File: src/rtl/tt_um_alu_seq.sv
// Sequenced 4-bit ALU: an 8-entry program of {opcode, B} steps is loaded one
// entry per wr strobe, then run against an accumulator seeded on start.
module tt_um_alu_seq (
    input  logic       clk,
    input  logic       rst_n,
    input  logic       ena,
    input  logic [7:0] ui_in,
    input  logic [7:0] uio_in,
    output logic [7:0] uo_out,
    output logic [7:0] uio_out,
    output logic [7:0] uio_oe
);

    typedef enum logic [1:0] {
        S_IDLE = 2'd0,
        S_RUN  = 2'd1,
        S_DONE = 2'd2
    } state_t;

    state_t     state;
    state_t     state_nxt;

    logic [3:0] mem [8];
    logic [2:0] wptr;
    logic [3:0] count;
    logic [2:0] pc;
    logic [3:0] acc;
    logic       carry;
    logic       done;

    logic       wr;
    logic       start;
    logic       clr;
    logic       unused_uio;

    logic       do_wr;
    logic       do_start;
    logic       do_clr;
    logic       do_exec;
    logic       last;
    logic [3:0] instr;
    logic [4:0] alu_res;

    assign wr         = uio_in[0];
    assign start      = uio_in[1];
    assign clr        = uio_in[2];
    assign unused_uio = ^uio_in[7:3];

    // Result bit 4 is carry (add) or borrow (sub); logic/shift ops clear it.
    function automatic logic [4:0] alu_op(input logic [2:0] op,
                                          input logic [3:0] a,
                                          input logic       b);
        logic [3:0] bx;
        bx     = {3'b000, b};
        alu_op = 5'b0;
        case (op)
            3'b000: alu_op = {1'b0, a} + {1'b0, bx};
            3'b001: alu_op = {1'b0, a} - {1'b0, bx};
            3'b010: alu_op = {1'b0, a & bx};
            3'b011: alu_op = {1'b0, a | bx};
            3'b100: alu_op = {1'b0, a ^ bx};
            3'b101: alu_op = {1'b0, ~a};
            3'b110: alu_op = {1'b0, a[2:0], 1'b0};
            3'b111: alu_op = {2'b00, a[3:1]};
        endcase
    endfunction

    assign instr   = mem[pc];
    assign alu_res = alu_op(instr[3:1], acc, instr[0]);
    assign last    = ({1'b0, pc} == (count - 4'd1));

    // Control strobes are mutually exclusive: clr > start > wr, all ignored in RUN.
    always_comb begin
        state_nxt = state;
        do_wr     = 1'b0;
        do_start  = 1'b0;
        do_clr    = 1'b0;
        do_exec   = 1'b0;
        if (ena) begin
            case (state)
                S_RUN: begin
                    do_exec = 1'b1;
                    if (last) begin
                        state_nxt = S_DONE;
                    end
                end
                default: begin
                    if (clr) begin
                        do_clr    = 1'b1;
                        state_nxt = S_IDLE;
                    end else if (start) begin
                        do_start  = 1'b1;
                        state_nxt = (count != 4'd0) ? S_RUN : S_DONE;
                    end else if (wr && (count != 4'd8)) begin
                        do_wr = 1'b1;
                    end
                end
            endcase
        end
    end

    always_ff @(posedge clk or negedge rst_n) begin
        if (!rst_n) begin
            state <= S_IDLE;
        end else begin
            state <= state_nxt;
        end
    end

    always_ff @(posedge clk or negedge rst_n) begin
        if (!rst_n) begin
            wptr  <= 3'd0;
            count <= 4'd0;
            pc    <= 3'd0;
            acc   <= 4'd0;
            carry <= 1'b0;
            done  <= 1'b0;
        end else if (do_clr) begin
            wptr  <= 3'd0;
            count <= 4'd0;
            done  <= 1'b0;
        end else if (do_start) begin
            acc   <= ui_in[3:0];
            carry <= 1'b0;
            pc    <= 3'd0;
            done  <= (count == 4'd0);
        end else if (do_wr) begin
            wptr  <= wptr + 3'd1;
            count <= count + 4'd1;
        end else if (do_exec) begin
            {carry, acc} <= alu_res;
            if (last) begin
                pc   <= 3'd0;
                done <= 1'b1;
            end else begin
                pc <= pc + 3'd1;
            end
        end
    end

    // Program storage is deliberately left out of reset so it survives clr.
    always_ff @(posedge clk) begin
        if (do_wr) begin
            mem[wptr] <= ui_in[7:4];
        end
    end

    assign uo_out  = {done, (state == S_RUN), (acc == 4'd0), carry, acc};
    assign uio_out = {(count == 4'd8), pc, 4'b0000};
    assign uio_oe  = 8'hF0;

endmodule

File: config.mk
export PLATFORM = asap7
export DESIGN_NAME = tt_um_alu_seq
export DESIGN_NICKNAME = d
export VERILOG_FILES = /design/src/rtl/tt_um_alu_seq.sv
export SDC_FILE = /design/constraint.sdc
export NUM_CORES = 1
export LEC_CHECK = 0
export BUFFER_PORTS_ARGS = -buffer_cell BUFx2_ASAP7_75t_R
export CORE_UTILIZATION = 53
export CORNER = TC
export CTS_CLUSTER_DIAMETER = 50
export CTS_CLUSTER_SIZE = 8
export DETAILED_ROUTE_END_ITERATION = 12
export PLACE_DENSITY = 0.83
export SYNTH_ARGS = -nofsm -noshare
export SYNTH_HDL_FRONTEND = slang
export SYNTH_SLANG_ARGS = --single-unit
File: constraint.sdc
# times in ps, capacitances in fF
create_clock -name clk -period 1210 [get_ports clk]
set_input_delay 60.5 -clock clk [delete_from_list [all_inputs] [get_ports clk]]
set_output_delay 60.5 -clock clk [all_outputs]
set_load 5 [all_outputs]
[After elaboration in Yosys (flattened, before gate mapping)]
Memory sizes are Yosys's and may differ from the RTL's.
Cells that the tools add are included.
Cells by class
  add/subtract/negate cells: 6
  equal/unequal tests: 15
  mux-type cells: 43
  bitwise operators: 5
  reduce and logical (&&, ||, !) cells: 14
Operators by type and width (count)
  $pmux 5 s8: 1
  $mux 1: 24
  $mux 4: 6
  $mux 3: 7
  $eq 3x3->1 const B: 4
  $mux 2: 5
  $reduce_and 3->1: 3
  $reduce_bool 3->1: 3
  $logic_not 4->1: 2
  $add 3x1->3 const B: 2
  $eq 3x2->1 const B: 2
  $ne 2x1->1 const B: 3
  $add 4x1->5: 1
  $sub 4x1->5: 1
  $add 4x1->4 const B: 1
  $and 4x1->4: 1
  $eq 3x4->1: 1
  $eq 4x4->1 const B: 1
  $ne 4x4->1 const B: 1
  $not 4->4: 1
  $or 4x1->4: 1
  $reduce_bool 2->1: 2
  $reduce_bool 4->1: 1
  $sub 4x1->4 const B: 1
  8 further kinds: 8
Storage, ports and cells
  bits in registers: 18
  memory bits (writable): 32
  input port bits: 19
  output and inout bits: 24
  word-level logic and storage cells: 91
  memories: 1
Memories
  mem: depth 8, bits a word 4, rd ports 1, clocked after Yosys merged registers in 0, write ports 1, RTL line 23  | logic [3:0] mem [8];

[Depth between registers and ports, before layout]
Gate-level depths: netlist (run 1).
  depth after elaboration: 10
  depth in mapped cells: 12

[Worst setup path before layout (run 1)]
OpenSTA, ideal clock, no wires.
  path type: flip-flop to flip-flop
  from: register pc[2]
  to: register acc[2]
  setup time: 8.7 ps
  arrival time: 427.8 ps
  data required time: 1201.3 ps
  slack: 773.5 ps
  cell stages (with the launch flop): 12
  buffers on the path: 2
  period minus slack after synthesis: 436.5 ps
  cells stage by stage: DFFASRHQNx1 -> BUFx2 -> OA211x2 -> OR3x1 -> AOI22x1 -> AO21x1 -> BUFx3 -> FAx1 -> XOR2x2 -> XNOR2x2 -> AO221x1 -> AO32x1
Between the ends
  word-level cells in the longest chain between the ends: 6
  elaborated cells between the ends (all ways): 15
  those cells by class: 2 x add/sub; 7 x eq/ne; 4 x mux; 1 x reduce/logical; 1 x memory
RTL lines
  start: declaration: RTL line 26  | logic [2:0] pc;
  start signal: assignment: RTL line 136  | pc <= pc + 3'd1;
  $mem_v2 8x4 *
  $sub 4x1->5 (tied with other cells): RTL line 58  | 3'b001: alu_op = {1'b0, a} - {1'b0, bx};
  $pmux 5 s8 *: RTL line 56  | case (op)
  $mux 4 *: RTL line 130  | end else if (do_exec) begin
  $mux 4 *: RTL line 127  | end else if (do_wr) begin
  $mux 4 *: RTL line 122  | end else if (do_start) begin
  end signal: assignment: RTL line 123  | acc <= ui_in[3:0];
  end signal: assignment: RTL line 131  | {carry, acc} <= alu_res;
  end: declaration: RTL line 27  | logic [3:0] acc;
Mark *: on every way between the ends. The rest lies on a longest branch, timed or not. The select of a mux whose other input is x is not followed.
A chain may end at the register's enable or synchronous reset.

[Worst setup path after layout (run 1)]
Ends and elaborated chain as after synthesis.

==> metrics.csv, run 1 <==
stage;metric;value;unit
status;outcome;finished clean;
clock_tree;clk_pin_slew;45;ps
placed_design;hpwl;578;µm
synthesis;ys_ff_latch;50;
pwr;ir_drop;1330;µV
floorplanning;core.rowCount;34;
placed_design;place_ws;703;ps
synthesis;syn-cell-area;45.7;µm²
setup_path;cp.required;1266;ps
synthesis;synth_ff_type;DFFHQNx1;
placed_design;dp.cells;459;
floorplanning;die_h;11.3;µm
synthesis;synth_top_area_share;20.4;%
clock_tree;cts_buffer_depth;2;
setup_path;max_stage_delay;118;ps
sta;grt_setup_unrepaired;false;
sta;tns;0;ps
floorplanning;io_pins;43;
min_path;hold_path.class;in2async;
synthesis;synth_compound_area_share;24.7;%
layout;stdcell_area;49.0;µm²
sta;fin_crit_sh;42.6;%
synthesis;ys_types;36;
drt;wl_m2;310;µm
setup_path;worstPathCellList;INVx2 > OA211x2 > OR3x2 > AOI22x1 > AO21x1 > FAx1 > XOR2x2 > XNOR2x2 > AO221x1 > AO32x1;
clock_tree;cts_resized;0;
sta;fin_crit;515;ps
synthesis;yosysTopAreaCell;DFFHQNx1;
drt;routed_wl;787;µm
global_routing;grt_pass1_wl;1.32;mm
clock_tree;post_cts.repair.setup_buffers;0;
drt;drt_first_pass_iters;4;
setup_path;cp-end-kind;flop;
drt;wl_m4;70;µm
sta;hold_viol;0;
synthesis;synthAdderAreaFrac;0.447;%
synthesis;yosys_warnings;1;
drt;postRouteAntennaNets;0;
layout;antenna_cells;0;
clock_tree;cts_root_buf;BUFx2;
global_routing;grt_pass1_vias;2940;
floorplanning;die_w;11.3;µm
synthesis;synth-simple-area-share;27.9;%
sta;slew_headroom;61.3;%
pwr;power.leakage;40.4;nW
layout;area_delta_synth_final;7.15;%
synthesis;synth_cells;372;
synthesis;ys_top_cells_by_count;NAND2x1 (62), OA21x2 (40), INVx1 (36), DFFHQNx1 (32), BUFx2 (30);
drt;avgViaCountPerCell;6.88;
clock_tree;cts_tree;built;
setup_path;crit_arrival;571;ps
synthesis;synthTopCellsByArea;DFFHQNx1 (20%), DFFASRHQNx1 (15%), NAND2x1 (12%), OA21x2 (8.9%), OA211x2 (6.1%);
sta;setup_viol;0;
synthesis;synth.avg_cell_area;0.123;µm²
synthesis;ys_async_sr_fraction;36.0;%
placed_design;placed_area;48.0;µm²
global_routing;grt_overflow;0;
sta;max_freq;1940;MHz
layout;drive_gt1_share;31.8;%
pwr;power_density;3560;nW/µm²
sta;slew_violations;0;
setup_path;cp_slowest_cell;DFFASRHQNx1;
synthesis;yosysSeqAreaShare;35.3;%
drt;wl_per_cell;1.69;µm
synthesis;yosysMostFrequentCell;NAND2x1;
clock_tree;cts.sinks;50;
setup_path;crit_path_start_kind;flop;
sta;setup_ws;695;ps
drt;drc;0;
floorplanning;core_area;84.8;µm²
floorplanning;fp.dieArea;127;µm²
synthesis;synth_comb_area_leader;simple AND/OR/NAND/NOR gates;
layout;layoutNonFillerInstCount;467;
placed_design;gp_congestion;0.566;
clock_tree;clk_latency;58;ps
sta;worstMarginPinSlew;124;ps
drt;drt_iter0_markers;101;
sta;skew;5.96;ps
floorplanning;start_util;53.9;%
pwr;total_power;174;µW
global_routing;grt_max_degree;41;
clock_tree;htree_levels;2;
drt;routed-wl-m3;383;µm
clock_tree;numCtsBuffers;5;
drt;vias;3213;
synthesis;synthXorXnorAreaFrac;1.75;%
setup_path;worstSetupPathType;reg2reg;
run;cap_violations;0;
placed_design;port_buffers;25;
layout;nNetsFinal;418;
global_routing;grt_usage;7.89;%
setup_path;worstPathMaxFanout;16;
clock_tree;hold_buffers;0;
-- worst max-delay path, delay by kind of cell, from the launching register on --
kind / cells / cell delay (ps)
XOR/XNOR: 2 / 79
flip-flops: 1 / 118
AND/OR/NAND/NOR: 1 / 48
adder cells (fa/ha/maj): 1 / 39
AO/OA/AOI/OAI: 5 / 184
buffers and inverters: 1 / 41
-- final timing paths --
kind / startpoint / end / slack [ps] / cells after the start
max reg2reg: pc[2]$_DFFE_PN0P_ / acc[2]$_DFFE_PN0P_ / 695 / 10
max: pc[2]$_DFFE_PN0P_ / acc[2]$_DFFE_PN0P_ / 695 / 10
min in group clk: ui_in[0] / acc[0]$_DFFE_PN0P_ / 21 / 2
max in group asynchronous: rst_n / count[2]$_DFFE_PN0P_ / 1181 / 1
min: rst_n / acc[1]$_DFFE_PN0P_ / 3 / 1
min reg2reg: done$_DFFE_PN0P_ / done$_DFFE_PN0P_ / 58 / 1
-- cell usage in the layout (no fill, tap or decap) --
cell and instances:
OA21x2 40, NOR3x1 1, OA211x2 24, INVx2 1
TIELOx1 8, AND2x2 11, AO211x2 1, TIEHIx1 22
XOR2x2 2, AO22x2 1, AO21x1 17, AOI211x1 2
INVx1 36, OR3x1 15, DFFASRHQNx1 18, BUFx24 1
OR4x1 3, OR3x2 2, FAx1 1, AND3x1 12
AND4x1 10, NAND2x1 62, INVx3 1, AO32x1 2
AOI21x1 5, XNOR2x2 3, AOI221x1 2, AOI22x1 2
NOR2x1 13, OR2x2 8, DFFHQNx1 32, OR5x1 2
BUFx3 1, BUFx2 31, OAI21x1 2, AO221x1 3
AND5x1 2
-- cells by family after synthesis --
family	count (synthesis)
adder cells (fa/ha/maj)	1
buffers and inverters	72
other	2
flip-flops	50
AND/OR/NAND/NOR	141
AO/OA/AOI/OAI	101
XOR/XNOR	5
-- registers in the layout (all words and copies together), names as in the netlist --
| signal | flops |
|---|---|
| wptr | 3 |
| state | 2 |
| carry | 1 |
| pc | 3 |
| mem | 32 |
| count | 4 |
| done | 1 |
| acc | 4 |
-- stage by stage --
| step | utilization [%] | hold slack, ps |
|---|---|---|
| after detailed placement | 56.7 | 60.5 |
| final | 57.8 | 3.17 |
| after floorplan | - | 39.3 |
| after global routing | 57.8 | 1.88 |
| after CTS | 57.8 | 2.80 |
| after global placement | 56.7 | 58.5 |
-- layer usage --
metal / GRT usage, % / part of all wire, %
M7: 0 / 0
M6: 0 / 0
M5: 1.81 / 2.8
M4: 2.13 / 8.9
M3: 15.6 / 49
M2: 18.9 / 39
-- power breakdown --
part | switching, mW | internal, mW | leakage, nW
Combinational | 0.0415 | 0.0391 | 29.4
Clock | 0.0160 | 0.0136 | 1.20
Sequential | 0.00940 | 0.0547 | 9.72
-- layout make-up --
cell class	count	area, µm²
Inverter	37	1.63
Fill cell	476	35.8
Tap cell	68	1.98
Multi-Input combinational cell	248	25.0
Sequential cell	50	16.2
Tie cell	30	1.31
Timing Repair Buffer	26	1.91
Clock buffer	7	0.875
Clock inverter	1	0.0729
No activity file was read; power rests on OpenSTA's default activity.
==> run 2: changes to the inputs <==
- clock period: 1210 -> 490 ps (I/O delays scaled with it)
==> run 2 against run 1 <==
  * Power rose to 2.5 times the previous value
  * Non-clock buffer count is 15 higher
  * Design area rose by 2.6%
  * Combinational power grew to 2.5 times the previous value
  * Setup slack worse by 670 ps
  * Sequential cell count unchanged
  * Maximum frequency rose by 12%
  * Clock power increased to 2.6 times the previous value
  * Via count rose by 2.9%
  * Sequential share of layout area fell by 0.83 points
  * Largest power group unchanged
  * Highest routed layer unchanged
==> metrics.csv, run 2 (synthesis results as in run 1) <==
stage;metric;value;unit
setup_path;max_stage_delay;68;ps
min_path;hold_path.class;in2reg;
layout;drive_gt1_share;34.3;%
floorplanning;io_pins;43;
drt;postRouteAntennaNets;0;
floorplanning;die_h;11.3;µm
pwr;power_density;8690;nW/µm²
placed_design;dp.cells;461;
clock_tree;clk_pin_slew;47;ps
clock_tree;cts_buffer_depth;2;
setup_path;path_depth;11;
sta;grt_setup_unrepaired;false;
layout;reg.largest.list;mem: 32 flops, acc: 4 flops, count: 4 flops;
clock_tree;cts_tree;built;
setup_path;ff2ff_path_depth;11;
sta;max_freq;2170;MHz
clock_tree;numCtsBuffers;5;
clock_tree;cts.sinks;50;
sta;slew_headroom;72.3;%
global_routing;grt_overflow;0;
status;outcome;finished clean;
sta;setup_viol;0;
layout;area_delta_synth_final;9.92;%
pwr;total_power;437;µW
sta;worstMarginPinSlew;88.5;ps
drt;drc;0;
layout;top_register;mem;
floorplanning;start_util;53.9;%
drt;avgViaCountPerCell;6.86;
drt;vias;3307;
sta;hold_viol;0;
pwr;ir_drop;3200;µV
clock_tree;cts_root_buf;BUFx2;
setup_path;crit_family;compound AO/OA/AOI/OAI gates;
sta;skew;5.41;ps
setup_path;worstSetupPathType;reg2reg;
global_routing;grt_pass1_vias;3136;
setup_path;cp.required;552;ps
setup_path;worstPathCellList;BUFx6f > NAND2x1 > OA211x2 > OR3x1 > AOI22x1 > AO21x1 > FAx1 > XOR2x2 > XNOR2x2 > AO221x1 > AO32x1;
drt;drt_iter0_markers;117;
layout;fin_util;59.3;%
clock_tree;cts_resized;0;
placed_design;port_buffers;25;
setup_path;crit_path_start_kind;flop;
clock_tree;clk_latency;59;ps
global_routing;grt_usage;8.09;%
sta;whs;2.55;ps
placed_design;hpwl;597;µm
layout;fillCellCount;468;
sta;slew_violations;0;
floorplanning;core_area;84.8;µm²
sta;fin_crit_sh;94.1;%
setup_path;cp-end-kind;flop;
setup_path;crit_arrival;523;ps
drt;drt_first_pass_iters;2;
layout;antenna_cells;0;
run;cap_violations;0;
layout;nNetsFinal;433;
floorplanning;die_w;11.3;µm
placed_design;gp_congestion;0.564;
drt;routed_wl;809;µm
global_routing;grt_max_degree;41;
floorplanning;fp.dieArea;127;µm²
layout;layoutNonFillerInstCount;482;
sta;tns;0;ps
setup_path;cp_slowest_cell;DFFASRHQNx1;
setup_path;crit_buf_inv;1;
layout;largest_reg_flops;32;
pwr;power.leakage;42.0;nW
layout;final_cell_mix;NAND2x1 (62), BUFx2 (43), OA21x2 (40);
clock_tree;htree_levels;2;
min_path;whs_path_depth;4;
layout;final_common_cell;NAND2x1;
setup_path;worstPathMaxFanout;40;
sta;fin_crit;461;ps
global_routing;grt_pass1_wl;1.36;mm
drt;wl_per_cell;1.68;µm
floorplanning;core.rowCount;34;
[run 2: report_power, final]
group	internal (mW)	switching [mW]	total [mW]
Sequential	0.135	0.0209	0.156
Combinational	0.0990	0.104	0.203
Clock	0.0359	0.0417	0.0776
Total	0.270	0.167	0.437
[run 2: per-layer routing]
metal / routed length, µm / global-route usage (%)
M7: 0 / 0
M6: 0 / 0
M5: 25 / 2.08
M4: 55 / 1.87
M3: 405 / 16.7
M2: 322 / 18.6
[run 2: per-stage QoR]
stage	cell area (µm²)	worst slack, ps
final	50.2	29.1
after global routing	50.2	20.5
after CTS	50.2	36.2
after detailed placement	48.3	38.1
after global placement	48.3	43.2
after floorplan	46.9	53.5
[run 2: final cells by class]
type / count / area (µm²) / area share [%]
Clock buffer: 7 / 0.919 / 1.83
Clock inverter: 1 / 0.117 / 0.232
Inverter: 37 / 1.63 / 3.25
Multi-Input combinational cell: 248 / 25.0 / 49.8
Sequential cell: 50 / 16.2 / 32.2
Tap cell: 68 / 1.98 / 3.95
Tie cell: 30 / 1.31 / 2.61
Timing Repair Buffer: 41 / 3.09 / 6.15
[run 2: final timing paths]
kind | from | end | slack [ps]
max | pc[1]$_DFFE_PN0P_ | acc[2]$_DFFE_PN0P_ | 29
min | uio_in[2] | state[1]$_DFFE_PN0P_ | 3
max reg2reg | pc[1]$_DFFE_PN0P_ | acc[2]$_DFFE_PN0P_ | 29
min reg2reg | done$_DFFE_PN0P_ | done$_DFFE_PN0P_ | 56
max in group asynchronous | rst_n | count[2]$_DFFE_PN0P_ | 448
min in group asynchronous | rst_n | acc[3]$_DFFE_PN0P_ | 12
[run 2: repair_timing]
item | in CTS | in global routing
hold buffers | 13 | 0
hold endpoints to repair | 56 | 0
setup buffers | 0 | 0
[run 2: tightest hold or removal path, stage by stage]
cell,delay [ps]
BUFx2,16
INVx1,12
AOI211x1,20
AOI21x1,10
==> run 3: changes to the inputs <==
- HOLD_SLACK_MARGIN: unset -> 5.0
==> run 3 against run 2 <==
  * Setup slack got worse by 0.43 ps
  * Utilization is 0.26 points higher
  * Global-route usage hardly changed
  * Final cell count is 0.62% higher
  * Combinational power barely moved
  * Clock power hardly changed
  * Sequential power hardly changed
  * First-iteration DRC count grew 1.7%
  * Via count fell by 0.54%
  * Design area grew 0.44%
  * Critical path depth unchanged
==> metrics.csv, run 3 (synthesis results as in run 1) <==
stage;metric;value;unit
sta;worstMarginPinSlew;88.5;ps
drt;drt_iter0_markers;119;
pwr;power_density;8660;nW/µm²
clock_tree;cts_tree;built;
setup_path;cp.required;553;ps
placed_design;gp_congestion;0.564;
pwr;power.leakage;42.2;nW
layout;final_common_cell;NAND2x1;
placed_design;hpwl;597;µm
sta;slew_headroom;72.3;%
global_routing;grt_pass1_vias;3151;
drt;vias;3289;
setup_path;r2r_setup_slack;29;ps
placed_design;placed_area;48.3;µm²
pwr;swShare;38.1;%
drt;routed_wl;806;µm
layout;reg.largest.list;mem: 32 flops, acc: 4 flops, count: 4 flops;
setup_path;worstReg2RegEnd;acc[2]$_DFFE_PN0P_;
layout;nNetsFinal;436;
clock_tree;post_cts.repair.setup_buffers;0;
drt;drt_first_pass_iters;2;
status;outcome;finished clean;
min_path;holdPathEnd;done$_DFFE_PN0P_;
drt;avgViaCountPerCell;6.78;
sta;fin_crit;461;ps
setup_path;ff2ff_path_depth;11;
run;cap_violations;0;
global_routing;grt_max_degree;41;
floorplanning;fp.dieArea;127;µm²
sta;max_freq;2170;MHz
clock_tree;clk_pin_slew;48;ps
pwr;p_sw;167;µW
pwr;power_frac_seq;35.6;%
sta;tns;0;ps
placed_design;port_buffers;25;
floorplanning;die_h;11.3;µm
pwr;ir_drop;3290;µV
floorplanning;die_w;11.3;µm
layout;layoutNonFillerInstCount;485;
layout;antenna_cells;0;
setup_path;crit_path_start_kind;flop;
clock_tree;numCtsBuffers;5;
layout;area_delta_synth_final;10.4;%
sta;setup_viol;0;
setup_path;r2r-start;pc[1]$_DFFE_PN0P_;
layout;stdcell_area;50.5;µm²
floorplanning;core.rowCount;34;
clock_tree;cts_root_buf;BUFx2;
setup_path;worstSetupPathType;reg2reg;
min_path;hold_path.class;in2reg;
floorplanning;start_util;53.9;%
layout;drive_gt1_share;34.8;%
layout;fillCellCount;469;
global_routing;grt_usage;8.08;%
floorplanning;io_pins;43;
sta;slew_violations;0;
sta;whs;6.55;ps
pwr;intPower;270;µW
floorplanning;core_area;84.8;µm²
drt;drc;0;
clock_tree;cts_buffer_depth;2;
layout;largest_reg_flops;32;
sta;grt_setup_unrepaired;false;
global_routing;grt_pass1_wl;1.36;mm
pwr;clock_power_share;17.7;%
placed_design;dp.cells;461;
layout;final_cell_mix;NAND2x1 (62), BUFx2 (46), OA21x2 (40);
sta;hold_viol;0;
setup_path;cp-end-kind;flop;
drt;postRouteAntennaNets;0;
min_path;whs_path_depth;4;
pwr;p_comb_share;46.6;%
layout;top_register;mem;
setup_path;crit_arrival;524;ps
min_path;hold_path.startpoint;ena;
sta;skew;5.45;ps
clock_tree;htree_levels;2;
clock_tree;cts.sinks;50;
pwr;total_power;437;µW
setup_path;worstPathMaxFanout;40;
sta;fin_crit_sh;94.1;%
drt;wl_per_cell;1.66;µm
global_routing;grt_overflow;0;
clock_tree;clk_latency;59;ps
## run 3: worst max path at each step
| stage | start | endpoint | slack [ps] | cells after the start |
|---|---|---|---|---|
| after global placement | pc[1]$_DFFE_PN0P_ | acc[2]$_DFFE_PN0P_ | 43 | 11 |
| after global routing | pc[1]$_DFFE_PN0P_ | acc[2]$_DFFE_PN0P_ | 20 | 11 |
| after CTS | pc[1]$_DFFE_PN0P_ | acc[2]$_DFFE_PN0P_ | 36 | 11 |
| after detailed placement | pc[1]$_DFFE_PN0P_ | acc[2]$_DFFE_PN0P_ | 38 | 11 |
| after floorplan | pc[2]$_DFFE_PN0P_ | acc[2]$_DFFE_PN0P_ | 54 | 11 |
| final | pc[1]$_DFFE_PN0P_ | acc[2]$_DFFE_PN0P_ | 29 | 11 |
## run 3: final cells by class
class / instances / area (µm²) / area share (%)
multi-input combinational: 248 / 25.0 / 49.6
sequential: 50 / 16.2 / 32.0
clock buffer: 7 / 0.919 / 1.82
tap: 68 / 1.98 / 3.93
inverter: 37 / 1.63 / 3.24
clock inverter: 1 / 0.117 / 0.231
timing repair buffer: 44 / 3.31 / 6.56
tie: 30 / 1.31 / 2.60
## run 3: layer usage
layer	GRT usage, %	wire length (µm)	up-vias
M1	-	-	1310
M2	18.5	324	1814
M3	16.8	402	138
M4	1.87	55	27
M5	2.01	24	0
M6	0	0	0
M7	0	0	-
## run 3: metrics by stage
step	utilization [%]	worst slack [ps]
after CTS	59.5	36.2
after detailed placement	56.9	38.1
final	59.5	28.7
after global routing	59.5	20.5
after floorplan	-	53.5
after global placement	56.9	43.2
## run 3: critical path: stages, from the launching register on
cell	delay [ps]
DFFASRHQNx1	68
BUFx6f	33
NAND2x1	15
OA211x2	36
OR3x1	44
AOI22x1	35
AO21x1	43
FAx1	38
XOR2x2	44
XNOR2x2	35
AO221x1	27
AO32x1	30
## run 3: repair_timing
item / 4_1_cts / 5_1_grt
hold endpoints to repair: 57 / 0
setup endpoints to repair: 0 / 0
gates resized for setup: 0 / 0
hold buffers: 16 / 0
## run 3: power by group through the flow
stage | Combinational, mW | Clock [mW] | Sequential (mW)
2_1_floorplan | 0.189 | 0 | 0.153
3_3_place_gp | 0.199 | 0 | 0.161
3_5_place_dp | 0.201 | 0 | 0.161
4_1_cts | 0.204 | 0.0785 | 0.156
5_1_grt | 0.214 | 0.0813 | 0.157
6_report | 0.204 | 0.0776 | 0.156
